$ cat src/rtl/pll_lock_sequencer.sv
// pll_lock_sequencer: iCE40 pixel-PLL reset/lock sequencer with bounded retries, lock qualification and loss counting
module pll_lock_sequencer #(
    parameter int RST_CYCLES    = 12,
    parameter int LOCK_TIMEOUT  = 1200,
    parameter int STABLE_CYCLES = 12000,
    parameter int MAX_RETRIES   = 4,
    parameter int CNT_W         = 16,
    parameter int LOSS_W        = 4
) (
    input  logic              clock_in,
    input  logic              resetb,
    input  logic              pll_locked,
    input  logic              restart,
    output logic              pll_resetb,
    output logic              ready,
    output logic              fault,
    output logic [2:0]        state,
    output logic [3:0]        retry_count,
    output logic [LOSS_W-1:0] loss_count
);
    typedef enum logic [2:0] {
        RESET_PLL = 3'd0,
        WAIT_LOCK = 3'd1,
        STABLE    = 3'd2,
        RUN       = 3'd3,
        FAULT     = 3'd4
    } state_t;

    state_t            state_q, state_d;
    logic [CNT_W-1:0]  cnt_q, cnt_d;
    logic [3:0]        retry_q, retry_d;
    logic [LOSS_W-1:0] loss_q, loss_d;
    logic              meta_q, lock_s_q;
    logic              failed;

    // Two-flop synchronizer for the PLL LOCK pin, which is asynchronous to clock_in
    always_ff @(posedge clock_in or negedge resetb) begin
        if (!resetb) begin
            meta_q   <= 1'b0;
            lock_s_q <= 1'b0;
        end else begin
            meta_q   <= pll_locked;
            lock_s_q <= meta_q;
        end
    end

    // Sequencer registers
    always_ff @(posedge clock_in or negedge resetb) begin
        if (!resetb) begin
            state_q <= RESET_PLL;
            cnt_q   <= '0;
            retry_q <= '0;
            loss_q  <= '0;
        end else begin
            state_q <= state_d;
            cnt_q   <= cnt_d;
            retry_q <= retry_d;
            loss_q  <= loss_d;
        end
    end

    // Next state: restart first, then lock events, then timeouts; a failed attempt retries or faults
    always_comb begin
        state_d = state_q;
        retry_d = retry_q;
        loss_d  = loss_q;
        failed  = 1'b0;
        if (restart) begin
            state_d = RESET_PLL;
            retry_d = '0;
        end else begin
            case (state_q)
                RESET_PLL: state_d = (cnt_q == CNT_W'(RST_CYCLES - 1)) ? WAIT_LOCK : RESET_PLL;
                WAIT_LOCK: begin
                    state_d = lock_s_q ? STABLE : WAIT_LOCK;
                    failed  = !lock_s_q && (cnt_q == CNT_W'(LOCK_TIMEOUT - 1));
                end
                STABLE: begin
                    failed  = !lock_s_q;
                    state_d = (lock_s_q && cnt_q == CNT_W'(STABLE_CYCLES - 1)) ? RUN : STABLE;
                end
                RUN: begin
                    state_d = lock_s_q ? RUN : RESET_PLL;
                    loss_d  = (!lock_s_q && !(&loss_q)) ? loss_q + LOSS_W'(1) : loss_q;
                end
                default: state_d = FAULT;
            endcase
            if (failed) begin
                state_d = (retry_q == 4'(MAX_RETRIES)) ? FAULT : RESET_PLL;
                retry_d = (retry_q == 4'(MAX_RETRIES)) ? retry_q : retry_q + 4'd1;
            end
            if (state_d == RUN && state_q != RUN) retry_d = '0;
        end
        cnt_d = (restart || state_d != state_q) ? '0 : cnt_q + CNT_W'(1);
    end

    assign state       = state_q;
    assign ready       = (state_q == RUN);
    assign fault       = (state_q == FAULT);
    assign pll_resetb  = (state_q == WAIT_LOCK) || (state_q == STABLE) || (state_q == RUN);
    assign retry_count = retry_q;
    assign loss_count  = loss_q;
endmodule
$ cat config.mk
export PLATFORM = asap7
export DESIGN_NAME = pll_lock_sequencer
export DESIGN_NICKNAME = d
export VERILOG_FILES = /design/src/rtl/pll_lock_sequencer.sv
export SDC_FILE = /design/constraint.sdc
export NUM_CORES = 1
export LEC_CHECK = 0
export BUFFER_PORTS_ARGS = -buffer_cell BUFx2_ASAP7_75t_R
export CAP_MARGIN = 20
export CORE_MARGIN = 1
export CORE_UTILIZATION = 60
export CORNER = BC
export CTS_BUF_LIST = BUFx8_ASAP7_75t_R
export DETAILED_ROUTE_END_ITERATION = 8
export PLACE_DENSITY = 0.82
export SKIP_CTS_REPAIR_TIMING = 1
export SYNTH_ARGS = -nofsm -noshare
export SYNTH_HDL_FRONTEND = slang
export SYNTH_SLANG_ARGS = --single-unit
$ cat constraint.sdc
# times in ps, capacitances in fF
create_clock -name clock_in -period 560 [get_ports clock_in]
set_clock_uncertainty 10 [all_clocks]
set_input_delay 28 -clock clock_in [delete_from_list [all_inputs] [get_ports clock_in]]
set_output_delay 28 -clock clock_in [all_outputs]
set_load 3 [all_outputs]
$ cat asap7_excerpts/config.mk
# From asap7/config.mk (excerpt)
# The design's config.mk overrides what is set with ?=.
export DONT_USE_CELLS          = *x1p*_ASAP7* *xp*_ASAP7*
export DONT_USE_CELLS          += SDF* ICG*
export IO_PLACER_H             ?= M4
export IO_PLACER_V             ?= M5
export PLACE_DENSITY ?= 0.60
export MIN_ROUTING_LAYER       ?= M2
export MIN_CLK_ROUTING_LAYER   ?= M4
export MAX_ROUTING_LAYER       ?= M7
$ cat asap7_excerpts/tech.lef
# From asap7/lef/asap7_tech_1x_201209.lef (excerpt)
LAYER M2
  TYPE ROUTING ;
  DIRECTION HORIZONTAL ;
  WIDTH 0.018 ;
  PITCH 0.045 0.036 ;
END M2
LAYER M3
  TYPE ROUTING ;
  DIRECTION VERTICAL ;
  PITCH 0.036 ;
  WIDTH 0.018 ;
END M3
LAYER M4
  TYPE ROUTING ;
  DIRECTION HORIZONTAL ;
  PITCH 0.048 ;
  WIDTH 0.024 ;
END M4
LAYER M5
  TYPE ROUTING ;
  DIRECTION VERTICAL ;
  PITCH 0.048 ;
  WIDTH 0.024 ;
END M5
LAYER M6
  TYPE ROUTING ;
  DIRECTION HORIZONTAL ;
  PITCH 0.064 ;
  WIDTH 0.032 ;
END M6
LAYER M7
  TYPE ROUTING ;
  DIRECTION VERTICAL ;
  PITCH 0.064 ;
  WIDTH 0.032 ;
  TYPE ROUTING ;
  DIRECTION VERTICAL ;
END M7
# From asap7/lef/asap7sc7p5t_28_R_1x_220121a.lef (excerpt)
SITE asap7sc7p5t
  CLASS CORE ;
  SIZE 0.054 BY 0.270 ;
END asap7sc7p5t
$ cat asap7_excerpts/setRC.tcl
# From asap7/setRC.tcl (excerpt)
# Resistance in kohm and capacitance in fF, per um of wire. Final timing uses extracted values instead.
set_layer_rc -layer M2 -resistance 4.62311E-02 -capacitance 1.84542E-01
set_layer_rc -layer M3 -resistance 3.63251E-02 -capacitance 1.53955E-01
set_layer_rc -layer M4 -resistance 2.03083E-02 -capacitance 1.89434E-01
set_layer_rc -layer M5 -resistance 1.93005E-02 -capacitance 1.71593E-01
set_layer_rc -layer M6 -resistance 1.18619E-02 -capacitance 1.76146E-01
set_layer_rc -layer M7 -resistance 1.25311E-02 -capacitance 1.47030E-01
set_wire_rc -signal -resistance 3.23151E-02 -capacitance 1.73323E-01
set_wire_rc -clock -resistance 5.13971E-02 -capacitance 1.44549E-01
$ cat asap7_excerpts/cells.lib
/* An excerpt, not the whole library; the values are those that the flow read. Cells: for some kinds
   of gate, the type with the most total area after synthesis. It also covers part of the worst
   setup path after synthesis. Delay tables are given for some arcs of that path, cut to the rows
   and columns near its slews and loads. Units and nominal conditions, the same in each file, are
   given once. Everything else is left out. */
/* asap7/lib/NLDM/asap7sc7p5t_INVBUF_RVT_FF_nldm_220122.lib.gz */
library (asap7sc7p5t_INVBUF_RVT_FF_nldm_211120) {
  delay_model : table_lookup;
  capacitive_load_unit (1,ff);
  leakage_power_unit : "1pW";
  time_unit : "1ps";
  voltage_unit : "1V";
  nom_temperature : 0;
  nom_voltage : 0.77;
  operating_conditions (PVT_0P77V_0C) {
    process : 1;
    temperature : 0;
    voltage : 0.77;
  }
  lu_table_template (delay_template_7x7_x1) {
    variable_1 : input_net_transition;
    variable_2 : total_output_net_capacitance;
  }
  cell (BUFx3_ASAP7_75t_R) {
    area : 0.08748;
    pin (Y) {
      direction : output;
      function : "A";
      max_capacitance : 92.16;
      timing () {
        related_pin : "A";
        timing_sense : positive_unate;
        timing_type : combinational;
        cell_fall (delay_template_7x7_x1) {
          index_1 ("10, 20, 40");
          index_2 ("2.88, 5.76, 11.52");
          values ( \
            "15.4008, 18.1104, 22.91", \
            "18.4813, 21.196, 26.0084", \
            "23.1935, 26.0286, 30.9357" \
          );
        }
      }
    }
    pin (A) {
      direction : input;
      capacitance : 0.693513;
    }
  }
}
/* asap7/lib/NLDM/asap7sc7p5t_SIMPLE_RVT_FF_nldm_211120.lib.gz */
library (asap7sc7p5t_SIMPLE_RVT_FF_nldm_250407) {
  lu_table_template (delay_template_7x7) {
    variable_1 : input_net_transition;
    variable_2 : total_output_net_capacitance;
  }
  cell (AND3x2_ASAP7_75t_R) {
    area : 0.10206;
    pin (Y) {
      direction : output;
      function : "(A * B * C)";
      max_capacitance : 92.16;
      timing () {
        related_pin : "C";
        timing_sense : positive_unate;
        timing_type : combinational;
        cell_rise (delay_template_7x7) {
          index_1 ("5, 10");
          index_2 ("1.44, 2.88");
          values ( \
            "20.8595, 23.7911", \
            "21.5565, 24.4839" \
          );
        }
      }
    }
    pin (A) {
      direction : input;
      capacitance : 0.654126;
    }
    pin (B) {
      direction : input;
      capacitance : 0.612335;
    }
    pin (C) {
      direction : input;
      capacitance : 0.645518;
    }
  }
  cell (AND4x1_ASAP7_75t_R) {
    area : 0.10206;
    cell_leakage_power : 60.849;
    leakage_power () {
      value : 60.849;
    }
    pin (Y) {
      direction : output;
      function : "(A * B * C * D)";
      max_capacitance : 46.08;
    }
    pin (A) {
      direction : input;
      capacitance : 0.65759;
    }
    pin (B) {
      direction : input;
      capacitance : 0.613859;
    }
    pin (C) {
      direction : input;
      capacitance : 0.612111;
    }
    pin (D) {
      direction : input;
      capacitance : 0.630056;
    }
  }
  cell (NAND2x1_ASAP7_75t_R) {
    area : 0.08748;
    cell_leakage_power : 73.0228;
    leakage_power () {
      value : 73.0228;
    }
    pin (Y) {
      direction : output;
      function : "(!A) + (!B)";
      max_capacitance : 46.08;
    }
    pin (A) {
      direction : input;
      capacitance : 1.07898;
    }
    pin (B) {
      direction : input;
      capacitance : 1.08055;
    }
  }
  cell (OR3x1_ASAP7_75t_R) {
    area : 0.08748;
    cell_leakage_power : 72.8067;
    leakage_power () {
      value : 72.8067;
    }
    pin (Y) {
      direction : output;
      function : "(A) + (B) + (C)";
      max_capacitance : 46.08;
    }
    pin (A) {
      direction : input;
      capacitance : 0.653695;
    }
    pin (B) {
      direction : input;
      capacitance : 0.613187;
    }
    pin (C) {
      direction : input;
      capacitance : 0.646268;
    }
  }
  cell (OR4x1_ASAP7_75t_R) {
    area : 0.10206;
    pin (Y) {
      direction : output;
      function : "(A) + (B) + (C) + (D)";
      max_capacitance : 46.08;
      timing () {
        related_pin : "D";
        timing_sense : positive_unate;
        timing_type : combinational;
        cell_fall (delay_template_7x7) {
          index_1 ("20, 40, 80");
          index_2 ("2.88, 5.76, 11.52");
          values ( \
            "35.3639, 43.2724, 57.4055", \
            "37.8695, 45.8455, 59.9948", \
            "41.473, 49.6212, 63.9987" \
          );
        }
      }
    }
    pin (A) {
      direction : input;
      capacitance : 0.65693;
    }
    pin (B) {
      direction : input;
      capacitance : 0.613645;
    }
    pin (C) {
      direction : input;
      capacitance : 0.612334;
    }
    pin (D) {
      direction : input;
      capacitance : 0.630443;
    }
  }
  cell (XOR2x2_ASAP7_75t_R) {
    area : 0.16038;
    cell_leakage_power : 157.72;
    leakage_power () {
      value : 157.72;
    }
    pin (Y) {
      direction : output;
      function : "(A * !B) + (!A * B)";
      max_capacitance : 92.16;
    }
    pin (A) {
      direction : input;
      capacitance : 0.995826;
    }
    pin (B) {
      direction : input;
      capacitance : 1.08174;
    }
  }
}
/* asap7/lib/NLDM/asap7sc7p5t_SEQ_RVT_FF_nldm_220123.lib */
library (asap7sc7p5t_SEQ_RVT_FF_nldm_220123) {
  lu_table_template (delay_template_7x7) {
    variable_1 : input_net_transition;
    variable_2 : total_output_net_capacitance;
  }
  cell (DFFASRHQNx1_ASAP7_75t_R) {
    area : 0.37908;
    leakage_power () {
      value : 190.671;
    }
    pin (QN) {
      direction : output;
      function : "IQN";
      max_capacitance : 46.08;
      timing () {
        related_pin : "CLK";
        timing_sense : non_unate;
        timing_type : rising_edge;
        cell_fall (delay_template_7x7) {
          index_1 ("5, 10");
          index_2 ("2.88, 5.76");
          values ( \
            "46.7566, 56.3899", \
            "48.2945, 57.9249" \
          );
        }
      }
    }
    pin (CLK) {
      direction : input;
      capacitance : 0.503152;
    }
    pin (D) {
      direction : input;
      capacitance : 0.623429;
    }
    pin (RESETN) {
      direction : input;
      capacitance : 0.802909;
    }
    pin (SETN) {
      direction : input;
      capacitance : 1.16446;
    }
    ff (IQN,IQNN) {
      clear : "!SETN";
      clocked_on : "CLK";
      next_state : "!D";
      preset : "!RESETN";
    }
  }
}
[The excerpt's cells in the synthesized netlist]
Cells by type
  DFFASRHQNx1: number 29, area of all instances 10.993 um^2
  AND4x1: number 15, area of all instances 1.531 um^2
  OR3x1: number 14, area of all instances 1.225 um^2
  NAND2x1: number 13, area of all instances 1.137 um^2
  XOR2x2: number 5, area of all instances 0.802 um^2
  OR4x1: number 5, area of all instances 0.510 um^2
  BUFx3: number 2, area of all instances 0.175 um^2
  AND3x2: number 1, area of all instances 0.102 um^2
  other types (20): number 75, area of all instances 6.736 um^2
  total: number 159, area of all instances 23.211 um^2

[Cell delays on the worst setup path before layout]
No wires, ideal clock.
Launch
  kind: register to register
  clock arrival at the launching flip-flop: 0.0 ps
Arcs
  DFFASRHQNx1: arc CLK -> QN, edges rise -> fall, input slew 0.0 ps, output load 5.12 fF, cell delay 52.7 ps, output arrival 52.7 ps
  OR5x1: arc E -> Y, edges fall -> fall, input slew 37.4 ps, output load 0.69 fF, cell delay 35.8 ps, output arrival 88.5 ps
  BUFx3: arc A -> Y, edges fall -> fall, input slew 11.4 ps, output load 5.12 fF, cell delay 17.9 ps, output arrival 106.4 ps
  OR5x1: arc E -> Y, edges fall -> fall, input slew 11.8 ps, output load 3.59 fF, cell delay 43.0 ps, output arrival 149.4 ps
  OR4x1: arc D -> Y, edges fall -> fall, input slew 26.2 ps, output load 3.46 fF, cell delay 37.7 ps, output arrival 187.2 ps
  OR3x1: arc C -> Y, edges fall -> fall, input slew 23.9 ps, output load 1.73 fF, cell delay 26.3 ps, output arrival 213.4 ps
  XOR2x2: arc B -> Y, edges fall -> rise, input slew 14.1 ps, output load 0.65 fF, cell delay 25.2 ps, output arrival 238.6 ps
  AND3x2: arc C -> Y, edges rise -> rise, input slew 6.7 ps, output load 0.62 fF, cell delay 19.4 ps, output arrival 258.0 ps
At the end point
  arrival: 258.0 ps
  required time: 535.2 ps
  path slack: 277.2 ps

==> flow_metrics.env <==
export IMPL_cts_root_buf="BUFx8"
export IMPL_crit_top_cell="OR5x1"
export IMPL_track_usage_pct=7.68
export IMPL_synthDistinctLibCells=28
export IMPL_cts_tree="built"
export IMPL_fmax_mhz=3370
export IMPL_first_pass_iters=3
export IMPL_fp_coreArea_sq_um=36.6
export IMPL_crit_arrival_ps=308
export IMPL_placed_area_sq_um=26.3
export IMPL_post_drt_wl_per_cell_um=1.58
export IMPL_die_area_sq_um=67.6
export IMPL_report_final_slew_viol_count=0
export IMPL_synthFlopType="DFFASRHQNx1"
export IMPL_slowest_stage="DFFASRHQNx1"
export IMPL_timing_final_crit_share_pct=53.0
export IMPL_clock_sinks=29
export IMPL_num_rows=22
export IMPL_maxCapViolCount=0
export IMPL_hpwlAfterDp_um=295
export IMPL_grt_pass1_wl_um=654
export IMPL_setup_viol=0
export IMPL_crit_family="simple AND/OR/NAND/NOR gates"
export IMPL_power_leakage_nw=13.2
export IMPL_synth_xor_area_share_pct=4.90
export IMPL_synth_seq_area_share_pct=47.4
export IMPL_cts_made_buffers=5
export IMPL_htreeDepth=2
export IMPL_synth_comb_area_leader="simple AND/OR/NAND/NOR gates"
export IMPL_final_instance_count_excl_fill=252
export IMPL_num_vias=1644
export IMPL_slowest_delay_ps=58
export IMPL_grt_overflow_total=0
export IMPL_viasPerCell=6.52
export IMPL_gp_congestion=0.528
export IMPL_clk_pin_slew_ps=10
export IMPL_cp_max_fo=6
export IMPL_fp_dieH_um=8.22
export IMPL_synth_simple_gate_area_share_pct=32.8
export IMPL_power_density_nw_per_um2=5000
export IMPL_cts_path_max_buffers=2
export IMPL_route_m4_wl_um=35
export IMPL_tns_ps=0
export IMPL_clock_latency_ps=35
export IMPL_fin_area_sq_um=27.7
export IMPL_ant_nets=0
export IMPL_syn_inst=159
export IMPL_start_util_pct=63.5
export IMPL_period_minus_slack_ps=297
export IMPL_diodes=0
export IMPL_worstMarginPinSlew_ps=89.4
export IMPL_path_buf_inv=0
export IMPL_status="completed"
export IMPL_ioPinCount=18
export IMPL_fill_cells=186
export IMPL_drc=0
export IMPL_vdd_ir_drop_max_mv=2.12
export IMPL_routedLengthm2_um=139
export IMPL_synthArstFlopShare_pct=100
export IMPL_rsz0062_at_grt="no"
export IMPL_dp_cells=241
export IMPL_syn_area_sq_um=23.2
export IMPL_drive_above_1_share_pct=24.5
export IMPL_endpoint_kind="flip-flop"
export IMPL_drt_wl_total_um=397
export IMPL_yosysWarnings=1
export IMPL_relSlewSlack_pct=72.1
export IMPL_synthToLayoutAreaGrowth_pct=19.2
export IMPL_port_buffer_count=17
export IMPL_report_final_hold_viol_count=0
export IMPL_fin_nets=211
export IMPL_synth_area_per_cell_sq_um=0.146
export IMPL_worstHoldPathType="input pin to flip-flop"
export IMPL_worstPathRequired_ps=571
export IMPL_start_kind="flip-flop"
export IMPL_die_w_um=8.22
export IMPL_synth_compound_area_share_pct=8.67
export IMPL_finish_utilization_pct=75.6
export IMPL_cp_cell_sequence="OR5x1 > OR5x1 > OR4x1 > OR3x1 > XOR2x2 > AND3x2"
export IMPL_p_total_uw=138
export IMPL_drt_first_iter_violations=26
export IMPL_synthAdderAreaFrac_pct=0
export IMPL_wl_m3_um=208
export IMPL_yosys_register_bits=29
export IMPL_crit_type="flip-flop to flip-flop"
export IMPL_grt_max_degree=30
export IMPL_grt_pass1_vias=1478
## final timing paths
| path | slack [ps] | end | depth (start not counted) | from |
|---|---|---|---|---|
| min reg2reg | 22 | lock_s_q | 1 | meta_q |
| min | 5 | meta_q | 3 | pll_locked |
| min in group asynchronous | 9 | retry_count[0] | 2 | resetb |
| max in group asynchronous | 515 | cnt_q[7] | 2 | resetb |
| max reg2reg | 263 | cnt_q[15] | 6 | cnt_q[0] |
| max | 263 | cnt_q[15] | 6 | cnt_q[0] |
## layout by cell type (no fill, tap or decap)
master       netlist  layout
DFFASRHQNx1       29      29
TIEHIx1            1      29
BUFx2              3      20
INVx1             14      15
AND4x1            15      15
OR3x1             14      14
AND3x1            13      13
NAND2x1           13      13
NOR2x1             7       7
BUFx8              0       6
OR4x1              5       5
OA21x2             5       5
OAI21x1            5       5
XOR2x2             5       5
OR2x2              4       4
AO21x1             4       4
AND2x2             3       3
OR5x1              3       3
INVx2              2       2
AND5x1             2       2
OA211x2            2       2
NAND3x1            1       1
OA31x2             1       1
XNOR2x2            1       1
AO32x1             1       1
XNOR2x1            1       1
AND3x2             1       1
INVx3              0       1
## layout make-up
| class | count | area, sq um | area share (%) |
|---|---|---|---|
| Timing Repair Buffer | 20 | 1.46 | 5.27 |
| Tap cell | 44 | 1.28 | 4.64 |
| Tie cell | 29 | 1.27 | 4.59 |
| Multi-Input combinational cell | 106 | 10.8 | 38.9 |
| Sequential cell | 29 | 11.0 | 39.7 |
| Clock inverter | 2 | 0.117 | 0.422 |
| Clock buffer | 6 | 1.05 | 3.80 |
| Inverter | 16 | 0.729 | 2.64 |
## Yosys cell counts (2+ instances only)
| cell | n | area share (%) |
|---|---|---|
| NAND2x1 | 13 | 4.9 |
| AND2x2 | 3 | 1.1 |
| OA21x2 | 5 | 2.2 |
| OR2x2 | 4 | 1.5 |
| AND5x1 | 2 | 1.0 |
| OA211x2 | 2 | 1.0 |
| OR5x1 | 3 | 1.5 |
| OR4x1 | 5 | 2.2 |
| AO21x1 | 4 | 1.5 |
| BUFx3 | 2 | 0.75 |
| DFFASRHQNx1 | 29 | 47 |
| NOR2x1 | 7 | 2.6 |
| AND3x1 | 13 | 4.9 |
| XOR2x2 | 5 | 3.5 |
| AND4x1 | 15 | 6.6 |
| OR3x1 | 14 | 5.3 |
| INVx1 | 14 | 2.6 |
| BUFx6f | 2 | 1.3 |
| INVx2 | 2 | 0.50 |
| BUFx2 | 3 | 0.94 |
| OAI21x1 | 5 | 2.5 |
## worst min-delay path: stages
cell,delay [ps]
BUFx2,10
BUFx2,12
BUFx2,12
## flip-flops by register name, summed over array words and instances, names as in the netlist
signal	flops
meta_q	1
loss_count	4
lock_s_q	1
cnt_q	16
state	3
retry_count	4
## layer usage
metal | global-route usage [%] | vias to the layer above | part of all wire, %
M5 | 2.90 | 0 | 3.3
M7 | 0 | - | 0
M1 | - | 625 | -
M2 | 16.3 | 909 | 35
M6 | 0 | 0 | 0
M3 | 15.7 | 92 | 52
M4 | 2.83 | 18 | 8.8
## per-stage QoR
step | setup WS (ps) | hold WS [ps]
after global placement | 272 | 19.1
after global routing | 259 | 4.45
after detailed placement | 267 | 19.1
after floorplan | 277 | 1.10
final | 263 | 5.49
after CTS | 265 | -18.5
## power breakdown
group	leakage (nW)	total (mW)	switching [mW]	internal, mW
combinational	9.17	0.00992	0.00630	0.00361
clock	0.978	0.0773	0.0278	0.0495
sequential	3.02	0.0509	0.00213	0.0488
## cell families (layout without fill, tap and decap cells)
family,count (synthesis),in the layout
compound gates,18,18
buf+inv,23,44
simple gates,81,81
flops,29,29
other cells,1,29
xor+xnor,7,7
Note: power is estimated with default switching activity, not from simulation.
